[src/rtl/multi_edge_detector.sv]
// rtl/multi_edge_detector.sv - multi-channel synchronised, glitch-filtered edge detector with sticky flags
// Each channel: sync chain -> stability filter -> mode-qualified edge pulse -> sticky flag; irq ORs stickies.
module multi_edge_detector #(
  parameter int CHANNELS      = 4,
  parameter int SYNC_STAGES   = 2,
  parameter int FILTER_CYCLES = 3
) (
  input  logic                  clock,
  input  logic                  reset_n,
  input  logic [CHANNELS-1:0]   data,
  input  logic [2*CHANNELS-1:0] mode,
  input  logic [CHANNELS-1:0]   clear,
  output logic [CHANNELS-1:0]   level,
  output logic [CHANNELS-1:0]   edge_detect,
  output logic [CHANNELS-1:0]   edge_type,
  output logic [CHANNELS-1:0]   sticky,
  output logic                  irq
);

  localparam int CNT_W = $clog2(FILTER_CYCLES + 1);
  localparam logic [CNT_W-1:0] CNT_LAST = CNT_W'(FILTER_CYCLES - 1);
  localparam logic [CNT_W-1:0] CNT_ONE  = CNT_W'(1);

  logic [CHANNELS-1:0] sticky_next;

  genvar i;
  generate
    for (i = 0; i < CHANNELS; i++) begin : g_ch
      logic [SYNC_STAGES-1:0] sync_q;
      logic [CNT_W-1:0]       cnt_q;
      logic                   level_q;
      logic                   pulse_q;
      logic                   type_q;
      logic                   sticky_q;
      logic                   s;
      logic                   differ;
      logic                   accept;
      logic                   hit;

      assign s      = sync_q[SYNC_STAGES-1];
      assign differ = s ^ level_q;
      assign accept = differ && (cnt_q == CNT_LAST);
      // mode bit 0 enables rising (level 0->1), bit 1 enables falling (level 1->0)
      assign hit    = accept && (level_q ? mode[2*i+1] : mode[2*i]);
      assign sticky_next[i] = hit | (sticky_q & ~clear[i]);

      always_ff @(posedge clock or negedge reset_n) begin
        if (!reset_n) begin
          sync_q   <= '0;
          cnt_q    <= '0;
          level_q  <= 1'b0;
          pulse_q  <= 1'b0;
          type_q   <= 1'b0;
          sticky_q <= 1'b0;
        end else begin
          sync_q <= {sync_q[SYNC_STAGES-2:0], data[i]};
          if (!differ) begin
            cnt_q <= '0;
          end else if (accept) begin
            cnt_q   <= '0;
            level_q <= ~level_q;
          end else begin
            cnt_q <= cnt_q + CNT_ONE;
          end
          pulse_q <= hit;
          if (hit) begin
            type_q <= ~level_q;
          end
          sticky_q <= sticky_next[i];
        end
      end

      assign level[i]       = level_q;
      assign edge_detect[i] = pulse_q;
      assign edge_type[i]   = type_q;
      assign sticky[i]      = sticky_q;
    end
  endgenerate

  // irq is registered from the same next-state as sticky so the two always agree
  always_ff @(posedge clock or negedge reset_n) begin
    if (!reset_n) begin
      irq <= 1'b0;
    end else begin
      irq <= |sticky_next;
    end
  end

endmodule

[config.mk]
export PLATFORM = asap7
export DESIGN_NAME = multi_edge_detector
export DESIGN_NICKNAME = d
export VERILOG_FILES = /design/src/rtl/multi_edge_detector.sv
export SDC_FILE = /design/constraint.sdc
export NUM_CORES = 1
export LEC_CHECK = 0
export ABC_AREA = 1
export BUFFER_PORTS_ARGS = -buffer_cell BUFx2_ASAP7_75t_R
export CAP_MARGIN = 25
export CORE_UTILIZATION = 35
export CORNER = WC
export CTS_CLUSTER_DIAMETER = 8
export DETAILED_ROUTE_END_ITERATION = 6
export HOLD_SLACK_MARGIN = 3.0
export PLACE_DENSITY = 0.65
export SYNTH_ARGS = -nofsm -noshare
export SYNTH_HDL_FRONTEND = slang
export SYNTH_SLANG_ARGS = --single-unit
[constraint.sdc]
# times in ps, capacitances in fF
create_clock -name clock -period 295 [get_ports clock]
set_input_delay 59 -clock clock [delete_from_list [all_inputs] [get_ports clock]]
set_output_delay 59 -clock clock [all_outputs]
set_load 3 [all_outputs]
[asap7_excerpts/config.mk]
# From asap7/config.mk (excerpt)
# The design's config.mk overrides what is set with ?=.
export DONT_USE_CELLS          = *x1p*_ASAP7* *xp*_ASAP7*
export DONT_USE_CELLS          += SDF* ICG*
export IO_PLACER_H             ?= M4
export IO_PLACER_V             ?= M5
export PLACE_DENSITY ?= 0.60
export MIN_ROUTING_LAYER       ?= M2
export MIN_CLK_ROUTING_LAYER   ?= M4
export MAX_ROUTING_LAYER       ?= M7
[asap7_excerpts/tech.lef]
# From asap7/lef/asap7_tech_1x_201209.lef (excerpt)
LAYER M2
  TYPE ROUTING ;
  DIRECTION HORIZONTAL ;
  WIDTH 0.018 ;
  PITCH 0.045 0.036 ;
END M2
LAYER M3
  TYPE ROUTING ;
  DIRECTION VERTICAL ;
  PITCH 0.036 ;
  WIDTH 0.018 ;
END M3
LAYER M4
  TYPE ROUTING ;
  DIRECTION HORIZONTAL ;
  PITCH 0.048 ;
  WIDTH 0.024 ;
END M4
LAYER M5
  TYPE ROUTING ;
  DIRECTION VERTICAL ;
  PITCH 0.048 ;
  WIDTH 0.024 ;
END M5
LAYER M6
  TYPE ROUTING ;
  DIRECTION HORIZONTAL ;
  PITCH 0.064 ;
  WIDTH 0.032 ;
END M6
LAYER M7
  TYPE ROUTING ;
  DIRECTION VERTICAL ;
  PITCH 0.064 ;
  WIDTH 0.032 ;
  TYPE ROUTING ;
  DIRECTION VERTICAL ;
END M7
# From asap7/lef/asap7sc7p5t_28_R_1x_220121a.lef (excerpt)
SITE asap7sc7p5t
  CLASS CORE ;
  SIZE 0.054 BY 0.270 ;
END asap7sc7p5t
[asap7_excerpts/setRC.tcl]
# From asap7/setRC.tcl (excerpt)
# kohm/um and fF/um, for estimates until the routed wires are extracted.
set_layer_rc -layer M2 -resistance 4.62311E-02 -capacitance 1.84542E-01
set_layer_rc -layer M3 -resistance 3.63251E-02 -capacitance 1.53955E-01
set_layer_rc -layer M4 -resistance 2.03083E-02 -capacitance 1.89434E-01
set_layer_rc -layer M5 -resistance 1.93005E-02 -capacitance 1.71593E-01
set_layer_rc -layer M6 -resistance 1.18619E-02 -capacitance 1.76146E-01
set_layer_rc -layer M7 -resistance 1.25311E-02 -capacitance 1.47030E-01
set_wire_rc -signal -resistance 3.23151E-02 -capacitance 1.73323E-01
set_wire_rc -clock -resistance 5.13971E-02 -capacitance 1.44549E-01
[asap7_excerpts/cells.lib]
/* Excerpt of the cell library that the flow read, with its values unchanged. Cells: for some kinds
   of gate, the type with the most total area after synthesis of the first run. Some cells of the
   worst setup path after synthesis of the first run are included. Delay tables are given for some
   arcs of that path. Of an arc's conditions, only those that set its delay on the path are kept.
   All files have the units and conditions of the first. Other cells, attributes and tables are
   omitted. */
/* asap7/lib/NLDM/asap7sc7p5t_INVBUF_RVT_SS_nldm_220122.lib.gz */
library (asap7sc7p5t_INVBUF_RVT_SS_nldm_211120) {
  delay_model : table_lookup;
  capacitive_load_unit (1,ff);
  leakage_power_unit : "1pW";
  time_unit : "1ps";
  voltage_unit : "1V";
  input_threshold_pct_fall : 50;
  input_threshold_pct_rise : 50;
  nom_temperature : 100;
  nom_voltage : 0.63;
  output_threshold_pct_fall : 50;
  output_threshold_pct_rise : 50;
  slew_lower_threshold_pct_fall : 10;
  slew_lower_threshold_pct_rise : 10;
  slew_upper_threshold_pct_fall : 90;
  slew_upper_threshold_pct_rise : 90;
  operating_conditions (PVT_0P63V_100C) {
    process : 1;
    temperature : 100;
    voltage : 0.63;
  }
  cell (BUFx2_ASAP7_75t_R) {
    area : 0.0729;
    leakage_power () {
      value : 1885.9;
    }
    pin (Y) {
      direction : output;
      function : "A";
    }
    pin (A) {
      direction : input;
      capacitance : 0.5065;
    }
  }
  cell (INVx1_ASAP7_75t_R) {
    area : 0.04374;
    leakage_power () {
      value : 707.158;
    }
    pin (Y) {
      direction : output;
      function : "!A";
    }
    pin (A) {
      direction : input;
      capacitance : 0.578766;
    }
  }
}
/* asap7/lib/NLDM/asap7sc7p5t_OA_RVT_SS_nldm_211120.lib.gz */
library (asap7sc7p5t_OA_RVT_SS_nldm_211120) {
  lu_table_template (delay_template_7x7_x1) {
    variable_1 : input_net_transition;
    variable_2 : total_output_net_capacitance;
  }
  cell (OAI21x1_ASAP7_75t_R) {
    area : 0.11664;
    leakage_power () {
      value : 1909.21;
    }
    pin (Y) {
      direction : output;
      function : "(!A1 * !A2) + (!B)";
      timing () {
        related_pin : "A2";
        timing_sense : negative_unate;
        timing_type : combinational;
        cell_rise (delay_template_7x7_x1) {
          index_1 ("5, 10, 20, 40, 80, 160, 320");
          index_2 ("0.72, 1.44, 2.88, 5.76, 11.52, 23.04, 46.08");
          values ( \
            "15.0176, 19.6374, 28.8024, 47.0691, 83.5024, 156.346, 302.021", \
            "16.3733, 20.9956, 30.1969, 48.4706, 84.9119, 157.78, 303.42", \
            "18.913, 23.5581, 32.7193, 51.0865, 87.5827, 160.341, 305.983", \
            "23.016, 28.2691, 37.8724, 56.1437, 92.663, 165.4, 311.097", \
            "28.5238, 35.1494, 46.5346, 66.335, 102.907, 175.657, 321.127", \
            "35.9965, 44.2445, 58.6975, 82.664, 122.738, 195.824, 341.827", \
            "45.8572, 56.72, 75.1071, 105.351, 154.094, 237.068, 381.341" \
          );
        }
      }
    }
    pin (A1) {
      direction : input;
      capacitance : 1.02824;
    }
    pin (A2) {
      direction : input;
      capacitance : 0.874367;
    }
    pin (B) {
      direction : input;
      capacitance : 1.16756;
    }
  }
}
/* asap7/lib/NLDM/asap7sc7p5t_SEQ_RVT_SS_nldm_220123.lib */
library (asap7sc7p5t_SEQ_RVT_SS_nldm_220123) {
  lu_table_template (delay_template_7x7) {
    variable_1 : input_net_transition;
    variable_2 : total_output_net_capacitance;
  }
  cell (DFFASRHQNx1_ASAP7_75t_R) {
    area : 0.37908;
    leakage_power () {
      value : 4004.39;
    }
    pin (QN) {
      direction : output;
      function : "IQN";
      timing () {
        related_pin : "CLK";
        timing_sense : non_unate;
        timing_type : rising_edge;
        cell_rise (delay_template_7x7) {
          index_1 ("5, 10, 20, 40, 80, 160, 320");
          index_2 ("0.72, 1.44, 2.88, 5.76, 11.52, 23.04, 46.08");
          values ( \
            "75.4111, 83.5419, 97.0244, 119.339, 158.132, 232.379, 380.235", \
            "77.2531, 85.3986, 98.8772, 121.191, 159.987, 234.236, 382.081", \
            "80.9714, 89.1247, 102.605, 124.919, 163.711, 237.961, 385.814", \
            "87.9139, 96.0466, 109.524, 131.846, 170.7, 245.036, 392.446", \
            "98.813, 106.946, 120.426, 142.748, 181.592, 255.913, 403.476", \
            "114.235, 122.371, 135.837, 158.144, 196.988, 271.286, 418.959", \
            "135.732, 143.872, 157.338, 179.663, 218.5, 292.651, 440.443" \
          );
        }
      }
    }
    pin (CLK) {
      direction : input;
      capacitance : 0.433982;
    }
    pin (D) {
      direction : input;
      capacitance : 0.527811;
    }
    pin (RESETN) {
      direction : input;
      capacitance : 0.704025;
    }
    pin (SETN) {
      direction : input;
      capacitance : 1.02641;
    }
    ff (IQN,IQNN) {
      clear : "!SETN";
      clocked_on : "CLK";
      next_state : "!D";
      preset : "!RESETN";
    }
  }
}
/* asap7/lib/NLDM/asap7sc7p5t_SIMPLE_RVT_SS_nldm_211120.lib.gz */
library (asap7sc7p5t_SIMPLE_RVT_SS_nldm_211120) {
  lu_table_template (delay_template_7x7_x1) {
    variable_1 : input_net_transition;
    variable_2 : total_output_net_capacitance;
  }
  cell (XOR2x1_ASAP7_75t_R) {
    area : 0.17496;
    pin (Y) {
      direction : output;
      function : "(A * !B) + (!A * B)";
      timing () {
        related_pin : "A";
        timing_sense : positive_unate;
        timing_type : combinational;
        when : "!B";
        cell_rise (delay_template_7x7_x1) {
          index_1 ("5, 10, 20, 40, 80, 160, 320");
          index_2 ("0.72, 1.44, 2.88, 5.76, 11.52, 23.04, 46.08");
          values ( \
            "24.7722, 29.7923, 39.3717, 57.9241, 94.5317, 167.43, 313.092", \
            "26.5672, 31.5851, 41.1593, 59.7249, 96.379, 169.293, 314.955", \
            "30.161, 35.1193, 44.6568, 63.2379, 99.9041, 172.889, 318.525", \
            "36.3141, 41.2453, 50.7428, 69.3504, 106.098, 179.092, 324.794", \
            "45.121, 50.0393, 59.4931, 78.0837, 114.84, 187.852, 333.588", \
            "57.3683, 62.2911, 71.6717, 90.0891, 126.794, 199.873, 345.57", \
            "73.813, 79.1161, 88.5493, 106.753, 143.195, 216.146, 361.891" \
          );
        }
      }
    }
    pin (A) {
      direction : input;
      capacitance : 1.40758;
    }
    pin (B) {
      direction : input;
      capacitance : 1.41527;
    }
  }
}
# Use of the excerpt's cells after synthesis of the first run
[synth_cell_usage]
columns = ["cell_type", "n", "total_area_um2"]
rows = [
  ["DFFASRHQNx1", 33, 12.510],
  ["BUFx2", 16, 1.166],
  ["INVx1", 26, 1.137],
  ["OAI21x1", 7, 0.816],
  ["XOR2x1", 4, 0.700],
  ["other types (12)", 41, 4.447],
  ["all cells", 127, 20.776],
]

# Slew, load and delay along the worst setup path after synthesis of the first run
# OpenSTA, ideal clock, no wires.
[synth_launch]
path_type = "register to register"
launch_clock_arrival_ps = 0.0
[synth_arcs]
columns = ["cell_type", "pins", "edges", "input_slew_ps", "fanout", "output_load_fF", "cell_delay_ps"]
rows = [
  ["DFFASRHQNx1", "CLK->QN", "rise->rise", 0.0, 5, 4.80, 110.0],
  ["XOR2x1", "A->Y", "rise->rise", 87.9, 3, 3.01, 61.5],
  ["NAND2x2", "B->Y", "rise->fall", 63.6, 3, 2.67, 26.1],
  ["OAI21x1", "A2->Y", "fall->rise", 29.4, 2, 2.29, 31.3],
  ["NOR2x2", "A->Y", "rise->fall", 48.7, 1, 1.73, 26.4],
  ["NAND2x2", "A->Y", "fall->rise", 25.1, 1, 0.53, 18.7],
]
[synth_path_end]
arrival_ps = 274.1
required_ps = 259.7
path_slack_ps = -14.4

==> results of run 1 <==
## Yosys cell counts
master	count	area [um2]
DFFASRHQNx1	33	12.5
AND2x2	1	0.0875
XOR2x1	4	0.700
OAI21x1	7	0.816
AOI22x1	3	0.437
AND3x1	8	0.700
NAND2x1	4	0.350
AOI21x1	1	0.117
INVx1	26	1.14
NAND2x2	4	0.583
XOR2x2	4	0.642
OR2x2	4	0.350
TIEHIx1	1	0.0437
BUFx2	16	1.17
NOR2x1	8	0.700
OAI22x1	1	0.146
NOR2x2	2	0.292
## repair_timing
item                                    4_1_cts  5_1_grt
hold buffers                                  8        0
hold endpoints to repair                      4        0
endpoints found under the setup margin       14       20
resized for setup                            23       15
setup buffers                                11       13
pin swaps                                     4       10
## worst max-delay path: cells and delay by family (launching register included)
| family | cells | cell delay [ps] |
|---|---|---|
| DFF | 1 | 104 |
| buffers and inverters | 3 | 75 |
## per-layer routing
layer | part of all wire [%] | track usage [%]
M3 | 48 | 7.90
M7 | 0 | 0
M4 | 8.5 | 2.28
M2 | 37 | 9.09
M5 | 5.1 | 2.02
M6 | 0 | 0
## registers in the layout, indices dropped and copies added (netlist names)
name	flops
g_ch.cnt_q	8
g_ch.sync_q	8
g_ch.level_q	4
g_ch.pulse_q	4
g_ch.sticky_q	4
g_ch.type_q	4
irq	1
## through the flow
step | std cells | power, mW | utilization [%] | hold WS [ps] | cell area, um2
after CTS | 269 | 0.404 | 49.0 | 12.4 | 28.4
after detailed placement | 242 | 0.307 | 44.5 | 65.9 | 25.8
after global placement | 242 | 0.305 | 44.5 | 65.8 | 25.8
after global routing | 282 | 0.444 | 51.2 | 9.05 | 29.7
final | 282 | 0.426 | 51.2 | 13.5 | 29.7
after floorplan | 159 | 0.281 | - | 30.8 | 22.2
## placed cells by master, fill, tap and decap left out
cell / n
AOI22x1: 3
INVx3: 1
NOR2x2: 5
NOR2x1: 5
BUFx8: 1
OR2x2: 4
INVx4: 1
AND2x2: 1
BUFx2: 55
INVx2: 4
AND3x1: 8
DFFASRHQNx1: 33
TIEHIx1: 33
OAI21x1: 7
NAND2x1: 4
XOR2x1: 4
INVx1: 22
BUFx6f: 5
AOI21x1: 1
XOR2x2: 4
OAI22x1: 1
BUFx3: 20
NAND2x2: 4
## worst max-delay path by stage
stage                     from               to  slack (ps)
6_report       g_ch[3].level_q         level[3]         -19
5_1_grt        g_ch[0].level_q         level[0]         -34
4_1_cts        g_ch[3].level_q         level[3]         -31
3_5_place_dp   g_ch[1].level_q  g_ch[1].level_q          -3
3_3_place_gp   g_ch[1].level_q  g_ch[1].level_q           5
2_1_floorplan  g_ch[0].level_q              irq         -10
## power breakdown
group / internal (mW) / switching, mW
Combinational: 0.116 / 0.101
Clock: 0.0250 / 0.0356
Sequential: 0.131 / 0.0171
## cell families (layout without fill, tap and decap cells)
group / Yosys count / count (layout)
buffers and inverters: 42 / 109
DFF: 33 / 33
and+or+nand+nor: 31 / 31
AOI/OAI and AO/OA: 12 / 12
xor gates and xnor gates: 8 / 8
other: 1 / 33
## cell type report
type	count	share of cell area [%]
Tap cell	56	5.50
Tie cell	33	4.86
Timing Repair Buffer	75	20.6
Multi-Input combinational cell	51	20.5
Inverter	26	4.03
Clock inverter	2	0.540
Clock buffer	6	1.82
Sequential cell	33	42.1
==> run metrics, run 1 <==
status complete, but fails checks; failing checks negative setup slack; R2R depth 5; Hold WC Path Type primary input to register; pre-CTS WS -2.92 ps; min cycle time layout 314 ps; wire length on M2 118 um; Final setup viols 8; drt wl/cell 1.12 um; post-synthesis xor/xnor area fraction 6.46%; Critical Path RT 236 ps; Routed M3 length 153 um; Final ANT Viol Nets 0; fraction of layout cells with a size suffix above 1 46.5%; FP Rows 28; first-pass GRT wire length 526 um; Synth Area per Inst about 0.16 um2; Hold Path Sink g_ch[2].sticky_q; clk buf depth 2; PD cells 14300 nW/um2; detail-routed via count per cell 4.60; area of the multi-input gates 6.09 um2; Seq/Total Area, Yosys 60.2%; drt pass-1 iters 4; Critical R2R Launch g_ch[1].level_q; post-route DRC violation count 0; Final Skew 7.77 ps; HP Start clear[2]; # diodes 0; IO buf count 34; largest net degree at the start of global routing 34; Ys Warns 1; fmax 3180 MHz; Leak Pwr 285 nW; slowest CP cell DFFASRHQNx1; Gate Count Post-Synth 127; post-synthesis compound-gate area fraction 7.30%; CP arrival 255 ps; Setup TNS -113 ps; dpl hpwl 225 um; vias in the first global route 1248; number of distinct library cells after synthesis 17; simple logic cell fraction of the synthesized area between 10% and 20%; worst-path maximum fanout 2; RSZ-0062 raised after global routing true; crit start category register; FF/Latch Area between 10 and 15 um2; die width 9.70 um; H-Tree Depth 2; Post-Syn Area 20.8 um2; Layout area overhead 43.0%; adder-cell share of the synthesized area 0%; Layout fillers 321; Setup CP Type register to output pin; max-cap violations 0; DR WL M4 27 um; Fin. Hold Viols 0; total CTS buffers 5; CTS tree built; VDD IR max 3.04 mV; Routability Congestion about 0.50; Initial Util 35.8%; Least-Margin Pin Slew 217 ps; clock root buffer BUFx2; worst-path cell chain BUFx3, INVx2, BUFx6f; clock latency on the worst-skew pair 75 ps; total track usage 4.31%; Worst Setup End Kind output pin; Worst Hold Path Cells 3; initial DRC count 2; synthesized flop and latch total 33; # nets final between 200 and 250; Die ar. 94.2 um2; fin crit share 107%; CTS Sinks 33; gr ovfl total 0; Final WS setup -19.4 ps; max-slew violation count 0; Total Routed Length 316 um; vias 1296; # IOs 35; Reg clk slew, reported paths 51 ps; R2R Path End g_ch[1].level_q; CORE AREA 58.0 um2; die height 9.70 um; largest family of logic cells by synthesized area simple AND/OR/NAND/NOR gates; worst reg2reg setup slack -19 ps; CP peak stage delay 104 ps; Max-slew headroom 32.1%
(Power assumes the default switching activity.)
==> inputs of run 2 (changes only) <==
CORE_ASPECT_RATIO = 0.75   (was unset)
==> run metrics, run 2 (synthesis results as in run 1) <==
DR WL M4 19 um; vias in the first global route 1329; Fin. Hold Viols 0; post-route insts no fill 281; uppermost routed layer M5; vias ~1300; Setup CP Type register to output pin; R2R Path End g_ch[1].level_q; Max-slew headroom a little under a third; total CTS buffers 5; Final setup viols 8; Reg clk slew, reported paths 47 ps; leading registers by flop count g_ch.cnt_q (8), g_ch.sync_q (8); Routed M3 length 146 um; Final Skew 6.64 ps; wire length on M2 130 um; CTS Sinks 33; gr ovfl total 0; crit start category register; PD cells about 15000 nW/um2; FP Rows 24; fraction of layout cells with a size suffix above 1 between 40% and 50%; fin crit share 106%; clock latency on the worst-skew pair 75 ps; CP arrival about 250 ps; dpl hpwl 225 um; R2R depth 5; Initial Util 36.2%; die width 10.9 um; Routability Congestion around 0.50; largest net degree at the start of global routing 34; clock root buffer BUFx2; Critical path origin g_ch[3].level_q; Critical Path RT around 240 ps; # nets final 250; detail-routed via count per cell roughly 4.6; post-route core utilization 52.7%; fmax approximately 3200 MHz; # IOs 35; Worst Hold Slack 17.0 ps; H-Tree Depth 2; total track usage 4.54%; max-slew violation count 0; Critical Path End level[3]; CORE AREA about 57 um2; min cycle time layout roughly 310 ps; # diodes 0; IO buf count 34; placement-stage cell area 25.8 um2; most frequent cells in the layout 60 x BUFx2, 33 x DFFASRHQNx1, 33 x TIEHIx1; Critical R2R Launch g_ch[1].level_q; Die ar. between 90 and 100 um2; Final WS setup -18.9 ps; drt pass-1 iters 2; commonest non-fill, non-tap cell in the layout BUFx2; worst-path maximum fanout 2; max-cap violations 0; status complete, but fails checks; VDD IR max ~3.5 mV; clk buf depth 2; failing checks negative setup slack; Leak Pwr 301 nW; pre-CTS WS -0.973 ps; final instance area 30.2 um2; Layout fillers 315; RSZ-0062 raised after global routing true; Setup TNS -101 ps; first-pass GRT wire length 549 um; die height 8.67 um; dpl cells ~240; post-route DRC violation count 0; CTS tree built; worst reg2reg setup slack -14 ps; total power 449 uW; Least-Margin Pin Slew 221 ps; Layout area overhead 45.5%; drt wl/cell 1.12 um; Hold WC Path Type primary input to register; Worst Setup End Kind output pin; initial DRC count 42; Final ANT Viol Nets 0; Total Routed Length 314 um
## run 2: worst min path at each step
stage / endpoint / depth (start not counted) / start / slack (ps)
floorplan: g_ch[0].cnt_q[0] / 0 / reset_n / 31
global placement: g_ch[2].sync_q[0] / 1 / data[2] / 66
detailed placement: g_ch[1].sync_q[0] / 1 / data[1] / 66
CTS: g_ch[2].sticky_q / 3 / clear[2] / 13
global route: g_ch[0].sticky_q / 3 / clear[0] / 11
finish: g_ch[0].sticky_q / 3 / clear[0] / 17
## run 2: metal layers
| metal | up-vias | GRT usage (%) |
|---|---|---|
| M6 | 0 | 0 |
| M1 | 532 | - |
| M5 | 0 | 2.23 |
| M3 | 47 | 8.55 |
| M4 | 20 | 2.17 |
| M2 | 705 | 9.39 |
| M7 | - | 0 |
## run 2: cell type report
class / count / area (um2) / area share [%]
clock buffer: 8 / 0.919 / 3.04
timing repair buffer: 82 / 6.66 / 22.0
sequential: 33 / 12.5 / 41.4
inverter: 26 / 1.20 / 3.96
tap: 48 / 1.40 / 4.63
multi-input combinational: 51 / 6.09 / 20.2
tie: 33 / 1.44 / 4.78
## run 2: repair_timing
action / 4_1_cts / 5_1_grt
resized for setup: 19 / 19
hold buffers: 8 / 0
pin swaps: 4 / 8
setup buffers: 16 / 11
setup endpoints to repair: 11 / 22
endpoints found under the hold margin: 4 / 0
## run 2: worst max-delay path, stage by stage (launching register included)
cell and delay (ps):
DFFASRHQNx1 105, BUFx3 40, INVx2 12, BUFx6f 24
## run 2: where the power goes
| part | internal (mW) | switching (mW) | total [mW] |
|---|---|---|---|
| registers | 0.131 | 0.0165 | 0.148 |
| clock network | 0.0424 | 0.0337 | 0.0761 |
| logic | 0.123 | 0.103 | 0.226 |
==> inputs of run 3 (changes only) <==
--- a/config.mk
+++ b/config.mk
@@ -17,2 +17,3 @@
 export PLACE_DENSITY = 0.65
+export RECOVER_POWER = 100
 export SYNTH_ARGS = -nofsm -noshare
--- a/constraint.sdc
+++ b/constraint.sdc
@@ -4,2 +4,2 @@
 set_output_delay 59 -clock clock [all_outputs]
-set_load 3 [all_outputs]
+set_load 2 [all_outputs]
==> run metrics, run 3 (synthesis results as in run 1) <==
Fin. Hold Viols 0; gr ovfl total 0; detail-routed via count per cell 4.66; Layout area overhead 44.7%; Final Skew 6.76 ps; fraction of layout cells with a size suffix above 1 47.4%; Initial Util 36.2%; Layout fillers approximately 320; Hold WC Path Type primary input to async pin; Total Routed Length 314 um; # diodes 0; worst-path maximum fanout 2; Final setup viols 9; commonest non-fill, non-tap cell in the layout BUFx2; fmax roughly 3200 MHz; max-slew violation count 0; CTS Sinks 33; vias 1304; failing checks negative setup slack; Routed M3 length 146 um; PD cells about 15000 nW/um2; crit start category register; Setup TNS -106 ps; initial DRC count 38; Leak Pwr 297 nW; DR WL M4 19 um; post-route DRC violation count 0; vias in the first global route roughly 1300; die width 10.9 um; drt wl/cell 1.12 um; largest net degree at the start of global routing 34; post-route insts no fill 280; worst-path cell chain BUFx3, INVx2, BUFx6f; VDD IR max 3.47 mV; wire length on M2 between 100 and 150 um; CP arrival 253 ps; Final WS setup -17.1 ps; CORE AREA about 57 um2; Routability Congestion roughly 0.5; Die ar. roughly 94 um2; min cycle time layout ~310 ps; status complete, but fails checks; total track usage under 10%; clock root buffer BUFx2; # IOs 35; Setup CP Type register to output pin; slowest CP cell DFFASRHQNx1; Worst Setup End Kind output pin; FP Rows 24; dpl cells 238; first-pass GRT wire length about 550 um; Reg clk slew, reported paths roughly 48 ps; die height 8.67 um; # nets final 249; RSZ-0062 raised after global routing true; CP peak stage delay 105 ps; Max-slew headroom around 31%; clk buf depth 2; Final ANT Viol Nets 0; fin crit share 106%; IO buf count 34; clock latency on the worst-skew pair 75 ps; leading registers by flop count g_ch.cnt_q (8), g_ch.sync_q (8); drt pass-1 iters 2; dpl hpwl 225 um; H-Tree Depth 2; Least-Margin Pin Slew 220 ps; Critical Path RT 236 ps; total CTS buffers 5; max-cap violations 0; most frequent cells in the layout 61 x BUFx2, 33 x DFFASRHQNx1, 33 x TIEHIx1; CTS tree built
[run 3: cell types whose count changed in the layout (fill, tap and decap cells not counted)]
cell	previous run	this run
BUFx3	22	20
NAND2x2	4	3
BUFx2	60	61
NAND2x1	4	5
[run 3: layout make-up]
class                   instances  area (um2)  area share, %
flip-flops and latches         33        12.5           41.6
repair buffers                 81        6.56           21.8
clock buffers                   8       0.919           3.06
inverters                      26        1.20           3.98
multi-input cells              51        6.04           20.1
tie cells                      33        1.44           4.80
well taps                      48        1.40           4.66
[run 3: final timing paths]
check	slack [ps]	from	cells past startpoint	end
setup reg to reg	-17	g_ch[1].level_q	5	g_ch[1].level_q
min in group clock	17	clear[0]	3	g_ch[0].sticky_q
max in group asynchronous	222	reset_n	1	g_ch[3].level_q
hold reg to reg	67	g_ch[0].sync_q[0]	1	g_ch[0].sync_q[1]
setup / recovery	-17	g_ch[3].level_q	3	level[3]
hold / removal	17	reset_n	1	g_ch[2].sync_q[0]
[run 3: report_power, final]
part	switching [mW]	leakage (nW)	internal, mW
Combinational	0.0939	208	0.121
Sequential	0.0165	73.5	0.131
Clock	0.0336	15.6	0.0424
Total	0.144	297	0.294
[run 3: repair_timing]
action / 4_1_cts / 5_1_grt
endpoints found under the hold margin: 4 / 0
resized for setup: 19 / 18
setup buffers: 15 / 11
setup endpoints to repair: 10 / 21
hold buffers: 8 / 0
pin swaps: 4 / 8
[run 3: routing by layer]
metal,global-route usage [%],vias up,share of wire [%]
M7,0,-,0
M6,0,0,0
M5,2.23,0,5.1
M4,2.17,20,6.1
M3,8.48,47,46
M2,9.39,707,41
M1,-,530,-
[run 3: per-stage QoR]
step                instance area [um2]  setup WS, ps  hold slack (ps)  power (mW)  utilization, %
global route                       30.1         -29.9             11.5       0.457            52.4
CTS                                28.9         -26.6             13.3       0.421            50.4
floorplan                          22.2         -9.82             30.8       0.273               -
detailed placement                 25.8        -0.973             65.9       0.304            45.0
global placement                   25.8          4.64             65.9       0.303            45.0
finish                             30.1         -17.1             16.9       0.439            52.4
[run 3: worst max-delay path: cells and delay by family (launching register included)]
family	cells	cell delay, ps
DFF	1	105
buffers and inverters	3	74
